==> config.mk <==
export PLATFORM = ihp-sg13g2
export DESIGN_NAME = port_arbiter
export DESIGN_NICKNAME = d
export VERILOG_FILES = /design/src/rtl/port_arbiter.sv
export SDC_FILE = /design/constraint.sdc
export NUM_CORES = 1
export LEC_CHECK = 0
export BUFFER_PORTS_ARGS = -buffer_cell sg13g2_buf_4
export CAP_MARGIN = 20
export CORE_AREA = 20 20 197 200
export DETAILED_ROUTE_END_ITERATION = 6
export DIE_AREA = 0 0 217 220
export GPL_TIMING_DRIVEN = 1
export HOLD_SLACK_MARGIN = 0.06
export PLACE_DENSITY = 0.51
export SYNTH_ARGS = -nofsm -noshare
export SYNTH_HDL_FRONTEND = slang
export SYNTH_SLANG_ARGS = --single-unit
==> constraint.sdc <==
create_clock -name clk -period 2.9 [get_ports clk]
set_clock_uncertainty 0.2 [all_clocks]
set_input_delay 0.145 -clock clk [delete_from_list [all_inputs] [get_ports clk]]
set_output_delay 0.145 -clock clk [all_outputs]
set_load 0.005 [all_outputs]
==> src/rtl/port_arbiter.sv <==
`default_nettype none
// ============================================================================
//  Module   : port_arbiter
//  Brief    : Round-robin arbiter granting one of NREQ requesters access to a
//             single output port, with a registered flit output stage.
//             Optional grant locking for multicast bursts is compiled in when
//             the macro PORT_ARB_LOCK_EN is defined.
//  Revision : 1.0 - initial release
// ============================================================================
module port_arbiter #(
  parameter int NREQ     = 7,
  parameter int DATASIZE = 30,
  parameter int LOCK_MAX = 3,
  localparam int IDXW    = (NREQ > 1) ? $clog2(NREQ) : 1
) (
  input  logic                     clk,
  input  logic                     rst,
  input  logic [NREQ-1:0]          req,
  input  logic [NREQ*DATASIZE-1:0] data_in,
  input  logic [NREQ-1:0]          lock_in,
  input  logic                     downstream_full,
  output logic [NREQ-1:0]          ready_out,
  output logic [DATASIZE-1:0]      data_out,
  output logic                     valid_out,
  output logic [IDXW-1:0]          grant_idx
);

  localparam logic [IDXW-1:0] LAST_IDX = IDXW'(NREQ - 1);
  localparam logic [IDXW:0]   NREQ_EXT = (IDXW + 1)'(NREQ);

  // Registered state
  logic [IDXW-1:0]     rr_ptr_q, rr_ptr_d;
  logic [DATASIZE-1:0] data_q;
  logic                valid_q;
  logic [IDXW-1:0]     gidx_q;

  // Combinational arbitration results
  logic                win_found;
  logic [IDXW-1:0]     win_idx;
  logic                grant;
  logic [IDXW-1:0]     gnt_idx;
  logic [NREQ-1:0]     gnt_onehot;

  // Unpacked view of the flattened flit bus
  logic [DATASIZE-1:0] slice [NREQ];

  generate
    for (genvar gi = 0; gi < NREQ; gi++) begin : g_slice
      assign slice[gi] = data_in[gi*DATASIZE +: DATASIZE];
    end
  endgenerate

  function automatic logic [IDXW-1:0] inc_wrap(input logic [IDXW-1:0] idx);
    return (idx == LAST_IDX) ? '0 : idx + 1'b1;
  endfunction

  // First requesting index at or after rr_ptr, wrapping past NREQ-1 to 0
  always_comb begin
    logic [IDXW:0] sum;
    win_found = 1'b0;
    win_idx   = '0;
    sum       = '0;
    for (int k = 0; k < NREQ; k++) begin
      sum = {1'b0, rr_ptr_q} + (IDXW + 1)'(k);
      if (sum >= NREQ_EXT) sum = sum - NREQ_EXT;
      if (!win_found && req[sum[IDXW-1:0]]) begin
        win_found = 1'b1;
        win_idx   = sum[IDXW-1:0];
      end
    end
  end

`ifdef PORT_ARB_LOCK_EN
  localparam int CNTW = (LOCK_MAX > 1) ? $clog2(LOCK_MAX + 1) : 1;

  typedef enum logic {UNLOCKED = 1'b0, LOCKED = 1'b1} state_t;

  state_t          state_q, state_d;
  logic [IDXW-1:0] owner_q, owner_d;
  logic [CNTW-1:0] lock_cnt_q, lock_cnt_d;

  // Grant decision, lock entry/exit and pointer update
  always_comb begin
    grant      = 1'b0;
    gnt_idx    = win_idx;
    rr_ptr_d   = rr_ptr_q;
    state_d    = state_q;
    owner_d    = owner_q;
    lock_cnt_d = lock_cnt_q;
    case (state_q)
      UNLOCKED: begin
        if (!downstream_full && win_found) begin
          grant = 1'b1;
          // A burst limited to one grant is simply an ordinary grant
          if (lock_in[win_idx] && (LOCK_MAX > 1)) begin
            state_d    = LOCKED;
            owner_d    = win_idx;
            lock_cnt_d = CNTW'(1);
          end else begin
            rr_ptr_d = inc_wrap(win_idx);
          end
        end
      end
      LOCKED: begin
        // Backpressure freezes the burst in place
        if (!downstream_full) begin
          if (req[owner_q] && lock_in[owner_q]) begin
            grant      = 1'b1;
            gnt_idx    = owner_q;
            lock_cnt_d = lock_cnt_q + 1'b1;
            if (lock_cnt_d == CNTW'(LOCK_MAX)) begin
              state_d    = UNLOCKED;
              rr_ptr_d   = inc_wrap(owner_q);
              lock_cnt_d = '0;
            end
          end else begin
            // Owner withdrew: release without granting this cycle
            state_d    = UNLOCKED;
            rr_ptr_d   = inc_wrap(owner_q);
            lock_cnt_d = '0;
          end
        end
      end
      default: state_d = UNLOCKED;
    endcase
  end

  // Lock state registers
  always_ff @(posedge clk or posedge rst) begin
    if (rst) begin
      state_q    <= UNLOCKED;
      owner_q    <= '0;
      lock_cnt_q <= '0;
    end else begin
      state_q    <= state_d;
      owner_q    <= owner_d;
      lock_cnt_q <= lock_cnt_d;
    end
  end
`else
  logic unused_lock_in;
  assign unused_lock_in = ^lock_in;

  // Plain round-robin grant decision and pointer update
  always_comb begin
    grant    = 1'b0;
    gnt_idx  = win_idx;
    rr_ptr_d = rr_ptr_q;
    if (!downstream_full && win_found) begin
      grant    = 1'b1;
      rr_ptr_d = inc_wrap(win_idx);
    end
  end
`endif

  // One-hot pop strobe, forced low while in reset
  always_comb begin
    gnt_onehot          = '0;
    gnt_onehot[gnt_idx] = grant & ~rst;
  end

  assign ready_out = gnt_onehot;

  // Pointer and registered output stage
  always_ff @(posedge clk or posedge rst) begin
    if (rst) begin
      rr_ptr_q <= '0;
      data_q   <= '0;
      valid_q  <= 1'b0;
      gidx_q   <= '0;
    end else begin
      rr_ptr_q <= rr_ptr_d;
      valid_q  <= grant;
      if (grant) begin
        data_q <= slice[gnt_idx];
        gidx_q <= gnt_idx;
      end
    end
  end

  assign data_out  = data_q;
  assign valid_out = valid_q;
  assign grant_idx = gidx_q;

endmodule
`default_nettype wire

# --- After elaboration in Yosys (flattened, before gate mapping) ---
# Cells that the tools add are included.
op_classes:
  eq_ne: 1
  magnitude_cmp: 17
  n_addsub: 14
  n_bitwise: 4
  n_mux: 42
  reduce_logical: 15
ops:
  columns: ["op", "count"]
  rows:
  - ["$bmux W30 S3", 1]
  - ["$mux W30", 2]
  - ["$mux W3", 15]
  - ["$lt A3 B4 Y1 const B", 8]
  - ["$ge A4 B3 Y1 const B", 6]
  - ["$bmux W1 S3", 7]
  - ["$sub A3 B3 Y3 const B", 7]
  - ["$mux W1", 16]
  - ["$add A3 B3 Y4 const B", 3]
  - ["$add A3 B2 Y4 const B", 2]
  - ["$logic_and A1 B1 Y1", 8]
  - ["$and A7 B7 Y7", 1]
  - ["$logic_not A1 Y1", 7]
  - ["$add A3 B1 Y4 const B", 1]
  - ["$ge A4 B4 Y1 const B", 1]
  - ["$not A3 Y4", 1]
  - ["$add A3 B1 Y3 const B", 1]
  - ["$demux W1 S3", 1]
  - ["$eq A3 B3 Y1 const B", 1]
  - ["$ge A3 B1 Y1 const B", 1]
  - ["$ge A3 B3 Y1 const B", 1]
  - ["$and A1 B1 Y1", 1]
  - ["$not A1 Y1", 1]
totals:
  out_inout_bits: 41
  in_bits: 227
  wordCells: 97
  ff_bits: 37

# --- Depth between registers and ports, before layout ---
# Gate-level depths: netlist of the first run.
logic_depth:
  ltp_word: 28
  mapped_depth: 17
  depth_no_buf: 10

# --- Least setup slack after synthesis of the first run ---
# OpenSTA, ideal clock, no wires.
synth_timing:
  path_type: "register -> register"
  from: "register rr_ptr_q[0]"
  to: "register data_q[3], in the netlist data_out[3]"
  path_slack_ns: 0.658
  path_stages_with_launch: 14
  setup_time_ns: 0.129
  n_path_buf: 3
  arrival_ns: 1.913
  required_ns: 2.571
  path_cell_list: "dfrbpq_1 buf_16 mux2_2 mux4_1 nor2b_2 or3_1 nor4_2 a221oi_1 buf_4 nand3b_1 nor2_2 buf_8 a221oi_1 a22oi_1"
synth_between:
  elab_chain_len: 27
synth_lines:
  columns: ["element", "line", "rtl"]
  rows:
  - ["start: declaration", "32", "logic [IDXW-1:0] rr_ptr_q, rr_ptr_d;"]
  - ["start signal: assignment", "172", "rr_ptr_q <= rr_ptr_d;"]
  - ["parallel branches: the longest is 27 deep, another holds $add A3 B1 Y4", null, null]
  - ["end signal: assignment", "175", "data_q <= slice[gnt_idx];"]
  - ["end: declaration", "33", "logic [DATASIZE-1:0] data_q;"]
# Several ways; the timed one is not identified. The select of a mux whose other input is x is not followed.
# A chain may end at the register's enable or synchronous reset.

# --- Worst setup path in the final report of the first run ---
layout_timing:
  from: "register rr_ptr_q[1]"
  to: "output port ready_out[1]"
layout_between:
  elab_chain_len: 28
layout_lines:
  columns: ["element", "line", "rtl"]
  rows:
  - ["parallel branches: the longest is 27 deep, another holds $add A3 B1 Y4", null, null]
  - ["$and A7 B7 Y7 (no line) (*)", null, null]
  - ["end: declaration", "22", "output logic [NREQ-1:0] ready_out,"]
# Every way passes the cells marked *. The select of a mux whose other input is x is not followed.

==> metrics, run 1 <==
status complete, no violations; Final Hold Violating Endpoints 0; placed cells 823; Synth Warn # 1; Reg area 1810 um2; synth cell count leaders 69 x mux2_1, 67 x a221oi_1, 57 x inv_1; Mapped Cells 528; row cnt 46; worst hold path type in -> reg; fillers 1907; Post-synth top flop dfrbpq_1; DRT iter0 DRCs 366; library cells used by synthesis 35; pins over their fanout limit 0; Worst setup SP type flop; CP Launch Point rr_ptr_q[1]$_DFFE_PP0P_; TritonCTS clock tree built; DP HPWL 27600 um; vias post-DR 5584; Clk pin slew, worst setup/hold paths 0.03 ns; Crit-path slowest cell dfrbpq_1; area fraction of the dominant cell type after synthesis 24.4%; WL final 32300 um; Yosys top cell by area dfrbpq_1; CP arrival 2.40 ns; count leader, synth mux2_1; Core Region 30700 um2; CP cell instances buf_1 > nor2_2 > a221oi_1 > a21o_1 > and2_1 > nor2_1 > a221oi_1 > buf_4 > buf_8 > nand3_1 > buf_4 > nor3_2 > buf_4; area delta synth->final 73.7%; Worst-Margin Slew 0.301 ns; FF-to-FF End data_out[13]$_DFFE_PP0P_; Max Transition Viols Final 0; Root Driver buf_8; vias in the first global route 5892; first-pass GRT wire length 45900 um; Critical Path End ready_out[1]; Post-Syn Area per Cell 14.1 um2; Initial Utilization 24.2%; maxcap violations 0; Reg2Reg Setup Slack 0.18 ns; area of the die 47700 um2; Worst setup EP type output pin; Worst R2R Path Depth 13; Final GP Congestion 0.632; Ant. Diodes 0; Post-Layout Cell Count 919; overall routing resource usage 8.69%; synth top area cells dfrbpq_1 24%, mux2_1 17%, a221oi_1 13%, a22oi_1 6.1%, nor3_1 4.4%; clock sink total 37; initial antenna violation count 0; Final min period 2.74 ns; Mapped Nets 755; DRC 0; area used by multi-input combinational logic 4710 um2; crit-path most repeated cell buf_4; share of cells above drive strength 1 34.6%; Worst EP required 2.56 ns; Cell Area, Synth 7430 um2; Buffers on Ports 260; sequential fraction of the synthesis area 24.4%; vias per inst 6.08; Tapcells 0; Worst-Skew Late Latency 0.17 ns; number of nets still failing antenna checks after routing 0; cts bufs inserted 9; total gr overflow 0; pin count of the biggest net entering global routing 9; Clock Path Buffers 2; FF-to-FF Start rr_ptr_q[0]$_DFFE_PP0P_; Die H 220 um; Final Cycle Share 94.6%; Worst path max stage delay 0.29 ns; Max H-tree Level 3; Final setup viols 0; Max Clk Rate 365 MHz; Yosys reg bits 37; setup tns final 0 ns; Slew headroom 88.0%; RSZ-0062 raised after global routing false; WL/cell 35.2 um; final net count 1145; DRT Pass-1 Iters 5; die width 217 um; Setup CP Type reg -> out; IO Pins 268; critical path fanouts, max 8
cells by family (layout without fill, tap and decap cells):
family | Yosys count | after routing | synth area share, %
muxes | 71 | 71 | 17.6
buffers and inverters | 112 | 503 | 13.0
AOI/OAI and AO/OA | 143 | 143 | 23.7
DFF | 37 | 37 | 24.4
and+or+nand+nor | 165 | 165 | 21.3
worst max-delay path: cells and delay by family (launching register included):
kind,cells,cell delay [ns]
AOI/OAI and AO/OA,3,0.64
buffers and inverters,5,0.72
DFF,1,0.29
and+or+nand+nor,5,0.56
final cells by class:
class / count / area share, %
multi-input combinational: 379 / 36.5
inverter: 58 / 2.46
sequential: 37 / 14.0
timing repair buffer: 433 / 45.3
clock buffer: 9 / 1.64
clock inverter: 3 / 0.126
stage by stage:
step,util [%],setup WS [ns],cell area (um2),hold slack (ns)
after floorplan,-,0.658,7430,0.0702
after global placement,36.8,0.170,11300,0.0828
after detailed placement,36.8,0.108,11300,0.0841
after CTS,41.5,0.00280,12700,0.0601
after global routing,42.0,0.00636,12900,0.0645
final,42.0,0.157,12900,0.0691
worst min path at each step:
stage,start,to,cells past startpoint
6_report,data_in[131],data_out[11]$_DFFE_PP0P_,5
4_1_cts,data_in[131],data_out[11]$_DFFE_PP0P_,5
3_5_place_dp,grant_idx[0]$_DFFE_PP0P_,grant_idx[0]$_DFFE_PP0P_,2
5_1_grt,data_in[49],data_out[19]$_DFFE_PP0P_,4
3_3_place_gp,grant_idx[2]$_DFFE_PP0P_,grant_idx[2]$_DFFE_PP0P_,2
2_1_floorplan,grant_idx[0]$_DFFE_PP0P_,grant_idx[0]$_DFFE_PP0P_,2
cells in the final DEF (no fill, tap or decap), types with 4 or more instances in the layout:
cell and n:
buf_4 264, dlygate4sd3_1 72, buf_1 72, mux2_1 69
a221oi_1 67, inv_1 60, a22oi_1 42, dfrbpq_1 37
nor3_1 33, nor2_1 23, nand2_1 21, o21ai_1 19
buf_2 19, buf_8 15, nor2b_1 11, and4_1 9
nand2b_1 8, a21oi_1 8, nor2_2 7, or2_1 7
and2_1 6, a21o_1 6, and3_1 6, nand3_1 5
nor4_1 4, nand3b_1 4, nand4_1 4, or4_1 4
flip-flops by register name, summed over array words and instances (netlist names):
name       flops
valid_out      1
rr_ptr_q       3
data_out      30
grant_idx      3
repair_timing:
action,4_1_cts,5_1_grt
pin swaps,1,5
endpoints found under the setup margin,2,37
gates resized for setup,0,14
hold endpoints to repair,29,0
hold buffers,72,0
setup buffers,2,10
per-layer routing:
metal   global-route usage, %  wire (um)
Metal2                   23.0      18500
Metal3                   12.9      13100
Metal4                      0        628
Metal5                      0          0
Power of run 1 is left out: the tool's default activity adds up to more than one toggle a clock period on the data nets, which glitch-free logic cannot reach.
==> run 2: changes to the inputs <==
- CORE_AREA: 20 20 197 200 -> 20 20 150 153
- DIE_AREA: 0 0 217 220 -> 0 0 170 173
- PLACE_DENSITY: 0.51 -> 0.82
==> run 2 against run 1 <==
Against the previous run: the flow now finishes with violations (negative setup slack); flip-flop and latch count unchanged; global-route usage is 9.8 points higher; critical path depth unchanged; wire length grew 34%; final cell count increased by 9.9%; critical path type is now reg -> reg.
==> metrics, run 2 (synthesis gave the netlist of run 1 again) <==
status finished, violations left; failing checks negative setup slack; Buffers on Ports 260 (unchanged); Root Driver buf_4; area delta synth->final 89.4%; crit-path most repeated cell buf_1; vias post-DR 7472 (+34%); Clock Path Buffers 2 (unchanged); Metal3 WL 14200 um (+8.3%); Initial Utilization 44.6% (+20 points); CP Launch Point rr_ptr_q[0]$_DFFE_PP0P_; Final Cycle Share 103% (+8.3 points); Worst setup EP type flop; DRC 0 (unchanged); Worst-Skew Late Latency 0.23 ns (+0.06 ns); Metal4 wire length 8900 um (+1300%); Worst EP required 2.80 ns (+0.24 ns); Max Clk Rate 335 MHz (-8.0%); post-layout util 84.5% (+42 points); area of the die 29400 um2 (-38%); row cnt 34 (-26%); DRT Pass-1 Iters 5 (unchanged); clock sink total 37 (unchanged); Ant. Diodes 0 (unchanged); worst hold path type in -> reg; CP cell instances buf_1 > mux2_1 > mux4_1 > nor2b_2 > or3_1 > nor2_1 > a221oi_1 > buf_2 > buf_1 > buf_1 > mux2_1 > a221oi_1 > a22oi_1; most common cell after layout, fill and taps aside buf_4; FF-to-FF End data_out[17]$_DFFE_PP0P_; Die H 173 um (-21%); Critical Path End data_out[17]$_DFFE_PP0P_; final setup margin -0.0828 ns (-0.240 ns); Largest register FFs 30 (unchanged); maxcap violations 0 (unchanged); Hold Crit Start data_in[12]; critical path fanouts, max 8 (unchanged); share of cells above drive strength 1 30.7% (-3.9 points); Final Hold Violating Endpoints 0 (unchanged); cts bufs inserted 9 (unchanged); Slew headroom 88.0% (about the same); Worst path max stage delay 0.26 ns (-0.03 ns); DRT Metal2 WL 19800 um (+6.7%); total gr overflow 0 (unchanged); Max H-tree Level 3 (unchanged); pins over their fanout limit 0 (unchanged); Final setup viols 8 (+8); Tapcells 0 (unchanged); Hold Slack 0.0761 ns (+0.00693 ns); number of nets still failing antenna checks after routing 0 (unchanged); WL final 43100 um (+34%); first-pass GRT wire length 57800 um (+26%); WL/cell 42.7 um (+21%); Worst R2R Path Depth 13 (unchanged); Top delay family on crit path buffers and inverters; vias per inst 7.40 (+22%); DP HPWL 26100 um (-5.4%); critical path depth 13 (unchanged); DRT iter0 DRCs 977 (+170%); Clk pin slew, worst setup/hold paths 0.05 ns (+0.02 ns); overall routing resource usage 18.5% (+9.8 points); vias in the first global route 6666 (+13%); Post-Layout Cell Count 1010 (+9.9%); Core Region 16700 um2 (-46%); Reg2Reg Setup Slack -0.08 ns (-0.26 ns); Worst setup SP type flop; Worst-Margin Slew 0.300 ns (-0.000911 ns); commonest non-fill, non-tap cells in the layout 272 x buf_4, 147 x dlygate4sd3_1, 98 x buf_1; pin count of the biggest net entering global routing 9 (unchanged); placed cells 822 (-0.12%); CP arrival 2.88 ns (+0.48 ns); FF-to-FF Start rr_ptr_q[0]$_DFFE_PP0P_; IO Pins 268 (unchanged); Setup CP Type reg -> reg; Crit-path slowest cell a221oi_1; die width 170 um (-22%); final net count 1236 (+7.9%); TritonCTS clock tree built; Final min period 2.98 ns (+0.240 ns); Max Transition Viols Final 0 (unchanged); Final GP Congestion 0.685 (+8.5%); initial antenna violation count 0 (unchanged); crit path buf inv count 4 (-1)
==> run 2: cell count changes in the layout (fill, tap and decap cells not counted), moves of 4 or more <==
cell	before	now
buf_1	72	98
buf_4	264	272
dlygate4sd3_1	72	147
buf_8	15	1
buf_2	19	15
==> run 2: worst min path at each step <==
stage | slack, ns | endpoint | cells past startpoint
4_1_cts | 0.06 | data_out[14]$_DFFE_PP0P_ | 4
5_1_grt | 0.06 | data_out[2]$_DFFE_PP0P_ | 4
2_1_floorplan | 0.07 | grant_idx[0]$_DFFE_PP0P_ | 2
6_report | 0.08 | data_out[12]$_DFFE_PP0P_ | 4
3_3_place_gp | 0.08 | grant_idx[2]$_DFFE_PP0P_ | 2
3_5_place_dp | 0.09 | grant_idx[1]$_DFFE_PP0P_ | 2
==> run 2: layout make-up <==
| class | count | area, um2 |
|---|---|---|
| Clock buffer | 9 | 131 |
| Clock inverter | 3 | 16.3 |
| Fill cell | 498 | 2580 |
| Inverter | 58 | 318 |
| Multi-Input combinational cell | 379 | 4710 |
| Sequential cell | 37 | 1820 |
| Timing Repair Buffer | 524 | 7090 |
==> run 2: worst reg2reg max path: stages, from the launching register on <==
cell and delay [ns]:
dfrbpq_2 0.24, buf_1 0.12, mux2_1 0.19, mux4_1 0.25
nor2b_2 0.16, or3_1 0.16, nor2_1 0.10, a221oi_1 0.23
buf_2 0.16, buf_1 0.20, buf_1 0.24, mux2_1 0.22
a221oi_1 0.26, a22oi_1 0.11
==> run 2: metal layers <==
| layer | track usage, % | up-vias | share of wire [%] |
|---|---|---|---|
| Metal5 | 0 | - | 0.55 |
| Metal4 | 7.54 | 44 | 21 |
| Metal3 | 21.6 | 909 | 33 |
| Metal2 | 48.8 | 3533 | 46 |
| Metal1 | - | 2986 | - |
==> run 2: metrics by stage <==
step | instance area, um2 | setup WS [ns] | setup TNS [ns]
after CTS | 13500 | 0.00471 | 0
after detailed placement | 11200 | -0.0470 | -0.198
after global placement | 11200 | 0.112 | 0
after global routing | 14100 | -0.109 | -1.42
after floorplan | 7430 | 0.658 | 0
final | 14100 | -0.0828 | -0.216
==> run 2: what timing repair did <==
action | in CTS | in global routing
hold buffers | 131 | 16
pin swaps | 0 | 12
hold endpoints to repair | 31 | 8
gates cloned | 0 | 0
setup buffers | 0 | 29
endpoints found under the setup margin | 13 | 38
resized for setup | 2 | 17
Power of run 2 is left out for the same reason.
==> run 3: changes to the inputs <==
- CORE_AREA: 20 20 150 153 -> 20 20 146 149
- DIE_AREA: 0 0 170 173 -> 0 0 166 169
- PLACE_DENSITY: 0.82 -> 0.94
==> run 3 against run 2 <==
Against the previous run: the flow still finishes with violations (negative setup slack); worst hold slack lost 0.0063 ns; die area shrank 4.6%; setup slack gained 0.011 ns; clock-buffer cell count is the same; via count shrank 1.3%; cell area shrank 3.7%; fmax grew 0.36%; critical path depth is the same; global-route usage grew 0.49 points; non-clock buffer count shrank 43; first-iteration DRC count shrank 3.5%; critical endpoint is now data_out[13]$_DFFE_PP0P_.
==> metrics, run 3 (synthesis gave the netlist of run 1 again) <==
status finished, violations left; failing checks negative setup slack; TritonCTS clock tree built; number of nets still failing antenna checks after routing 0 (unchanged); Largest register FFs 30 (unchanged); final setup margin -0.0721 ns (+0.0107 ns); row cnt 33 (-2.9%); Initial Utilization 47.4% (+2.8 points); vias in the first global route 6637 (-0.44%); Crit-path slowest cell nand2_2; pins over their fanout limit 0 (unchanged); setup tns final -0.359 ns (-0.143 ns); Final Hold Violating Endpoints 0 (unchanged); most common cell after layout, fill and taps aside buf_4; initial antenna violation count 1 (+1); Root Driver buf_4; pin count of the biggest net entering global routing 9 (unchanged); DRC 0 (unchanged); DP HPWL 25500 um (-2.1%); first-pass GRT wire length 57100 um (-1.3%); share of cells above drive strength 1 32.3% (+1.6 points); Metal4 wire length 9550 um (+7.3%); RSZ-0062 raised after global routing true; maxcap violations 0 (unchanged); Top delay family on crit path compound AO/OA/AOI/OAI gates; total gr overflow 0 (unchanged); Worst path max stage delay 0.29 ns (+0.03 ns); Worst setup SP type flop; DRT iter0 DRCs 943 (-3.5%); Final Cycle Share 102% (-0.37 points); Worst EP required 2.80 ns (about the same); CP arrival 2.87 ns (about the same); IO Pins 268 (unchanged); Core Region 15700 um2 (-5.8%); Metal3 WL 14200 um (about the same); overall routing resource usage 19.0% (+0.49 points); DRT Metal2 WL 19200 um (-2.9%); Worst-Skew Late Latency 0.24 ns (about the same); Max Clk Rate 336 MHz (+0.36%); post-layout util 86.4% (+1.9 points); Tapcells 0 (unchanged); DRT Pass-1 Iters 4 (-1); CP cell instances buf_2 > mux2_2 > mux4_1 > buf_1 > or3_1 > o21ai_1 > a22oi_1 > o21ai_1 > nand2_2 > nor2_2 > buf_1 > a221oi_1 > a22oi_1; WL final 43100 um (-0.18%); Worst-Margin Slew 0.364 ns (+0.0647 ns); area delta synth->final 82.3%; Worst setup EP type flop; Max Transition Viols Final 0 (unchanged); Slew headroom 85.5% (-2.6 points); Final GP Congestion 0.670 (-2.3%); area of the die 28100 um2 (-4.6%); Clk pin slew, worst setup/hold paths 0.05 ns (about the same); die width 166 um (-2.4%); commonest non-fill, non-tap cells in the layout 274 x buf_4, 119 x dlygate4sd3_1, 79 x buf_1; cts bufs inserted 9 (unchanged); Final min period 2.97 ns (-0.0107 ns); Buffers on Ports 260 (unchanged); Clock Path Buffers 2 (unchanged); Max H-tree Level 3 (unchanged); vias per inst 7.62 (+3.0%); worst hold path type in -> reg; WL/cell 44.5 um (+4.1%); critical path fanouts, max 7 (-1); final net count 1193 (-3.5%); Setup CP Type reg -> reg; clock sink total 37 (unchanged); vias post-DR 7377 (-1.3%); crit path buf inv count 3 (-1); fillers 424 (-15%); Final setup viols 12 (+4); Die H 169 um (-2.3%)
-- run 3: cell types whose count changed in the layout (fill, tap and decap cells not counted), sizes merged --
cell         delta
antennanp       +1
buf            -15
dlygate4sd3    -28
-- run 3: worst reg2reg max path: stages (launching register included) --
cell	delay (ns)
dfrbpq_1	0.22
buf_2	0.15
mux2_2	0.23
mux4_1	0.24
buf_1	0.11
or3_1	0.16
o21ai_1	0.07
a22oi_1	0.13
o21ai_1	0.26
nand2_2	0.29
nor2_2	0.24
buf_1	0.21
a221oi_1	0.13
a22oi_1	0.16
-- run 3: worst paths after layout --
check	start	endpoint	slack, ns	depth (start not counted)
min in group asynchronous	rst	data_out[18]$_DFFE_PP0P_	0.43	3
min reg2reg	grant_idx[0]$_DFFE_PP0P_	grant_idx[0]$_DFFE_PP0P_	0.12	2
max in group asynchronous	rst	data_out[2]$_DFFE_PP0P_	1.49	5
max reg2reg	rr_ptr_q[0]$_DFFE_PP0P_	data_out[13]$_DFFE_PP0P_	-0.07	13
min	data_in[17]	data_out[17]$_DFFE_PP0P_	0.07	4
max	rr_ptr_q[0]$_DFFE_PP0P_	data_out[13]$_DFFE_PP0P_	-0.07	13
-- run 3: through the flow --
stage / hold slack (ns) / instance area [um2] / worst slack (ns) / cells
final: 0.0697 / 13600 / -0.0721 / 968
after global routing: 0.0612 / 13600 / -0.147 / 968
after CTS: 0.0600 / 13200 / 0.0191 / 939
after detailed placement: 0.0868 / 11200 / 0.0278 / 813
after global placement: 0.0764 / 11200 / 0.183 / 813
after floorplan: 0.0702 / 7430 / 0.658 / 528
-- run 3: per-layer routing --
| layer | GRT usage [%] | vias up | share of wire, % |
|---|---|---|---|
| Metal3 | 21.4 | 1034 | 33 |
| Metal1 | - | 2907 | - |
| Metal2 | 50.8 | 3405 | 45 |
| Metal4 | 9.08 | 31 | 22 |
| Metal5 | 0 | - | 0.20 |
-- run 3: what timing repair did --
action,in CTS,in global routing
cloned,0,0
endpoints found under the setup margin,3,38
setup buffers,2,21
hold endpoints to repair,34,4
gates resized for setup,1,18
hold buffers,112,7
pin swaps,0,7
-- run 3: final cells by class --
class | count | area, um2 | share of cell area, %
clock buffers | 9 | 131 | 0.964
repair buffers | 481 | 6580 | 48.6
flip-flops and latches | 37 | 1820 | 13.4
clock inverters | 3 | 16.3 | 0.120
inverters | 58 | 318 | 2.34
diodes | 1 | 5.44 | 0.0402
multi-input cells | 379 | 4680 | 34.5
Power of run 3 is left out for the same reason.
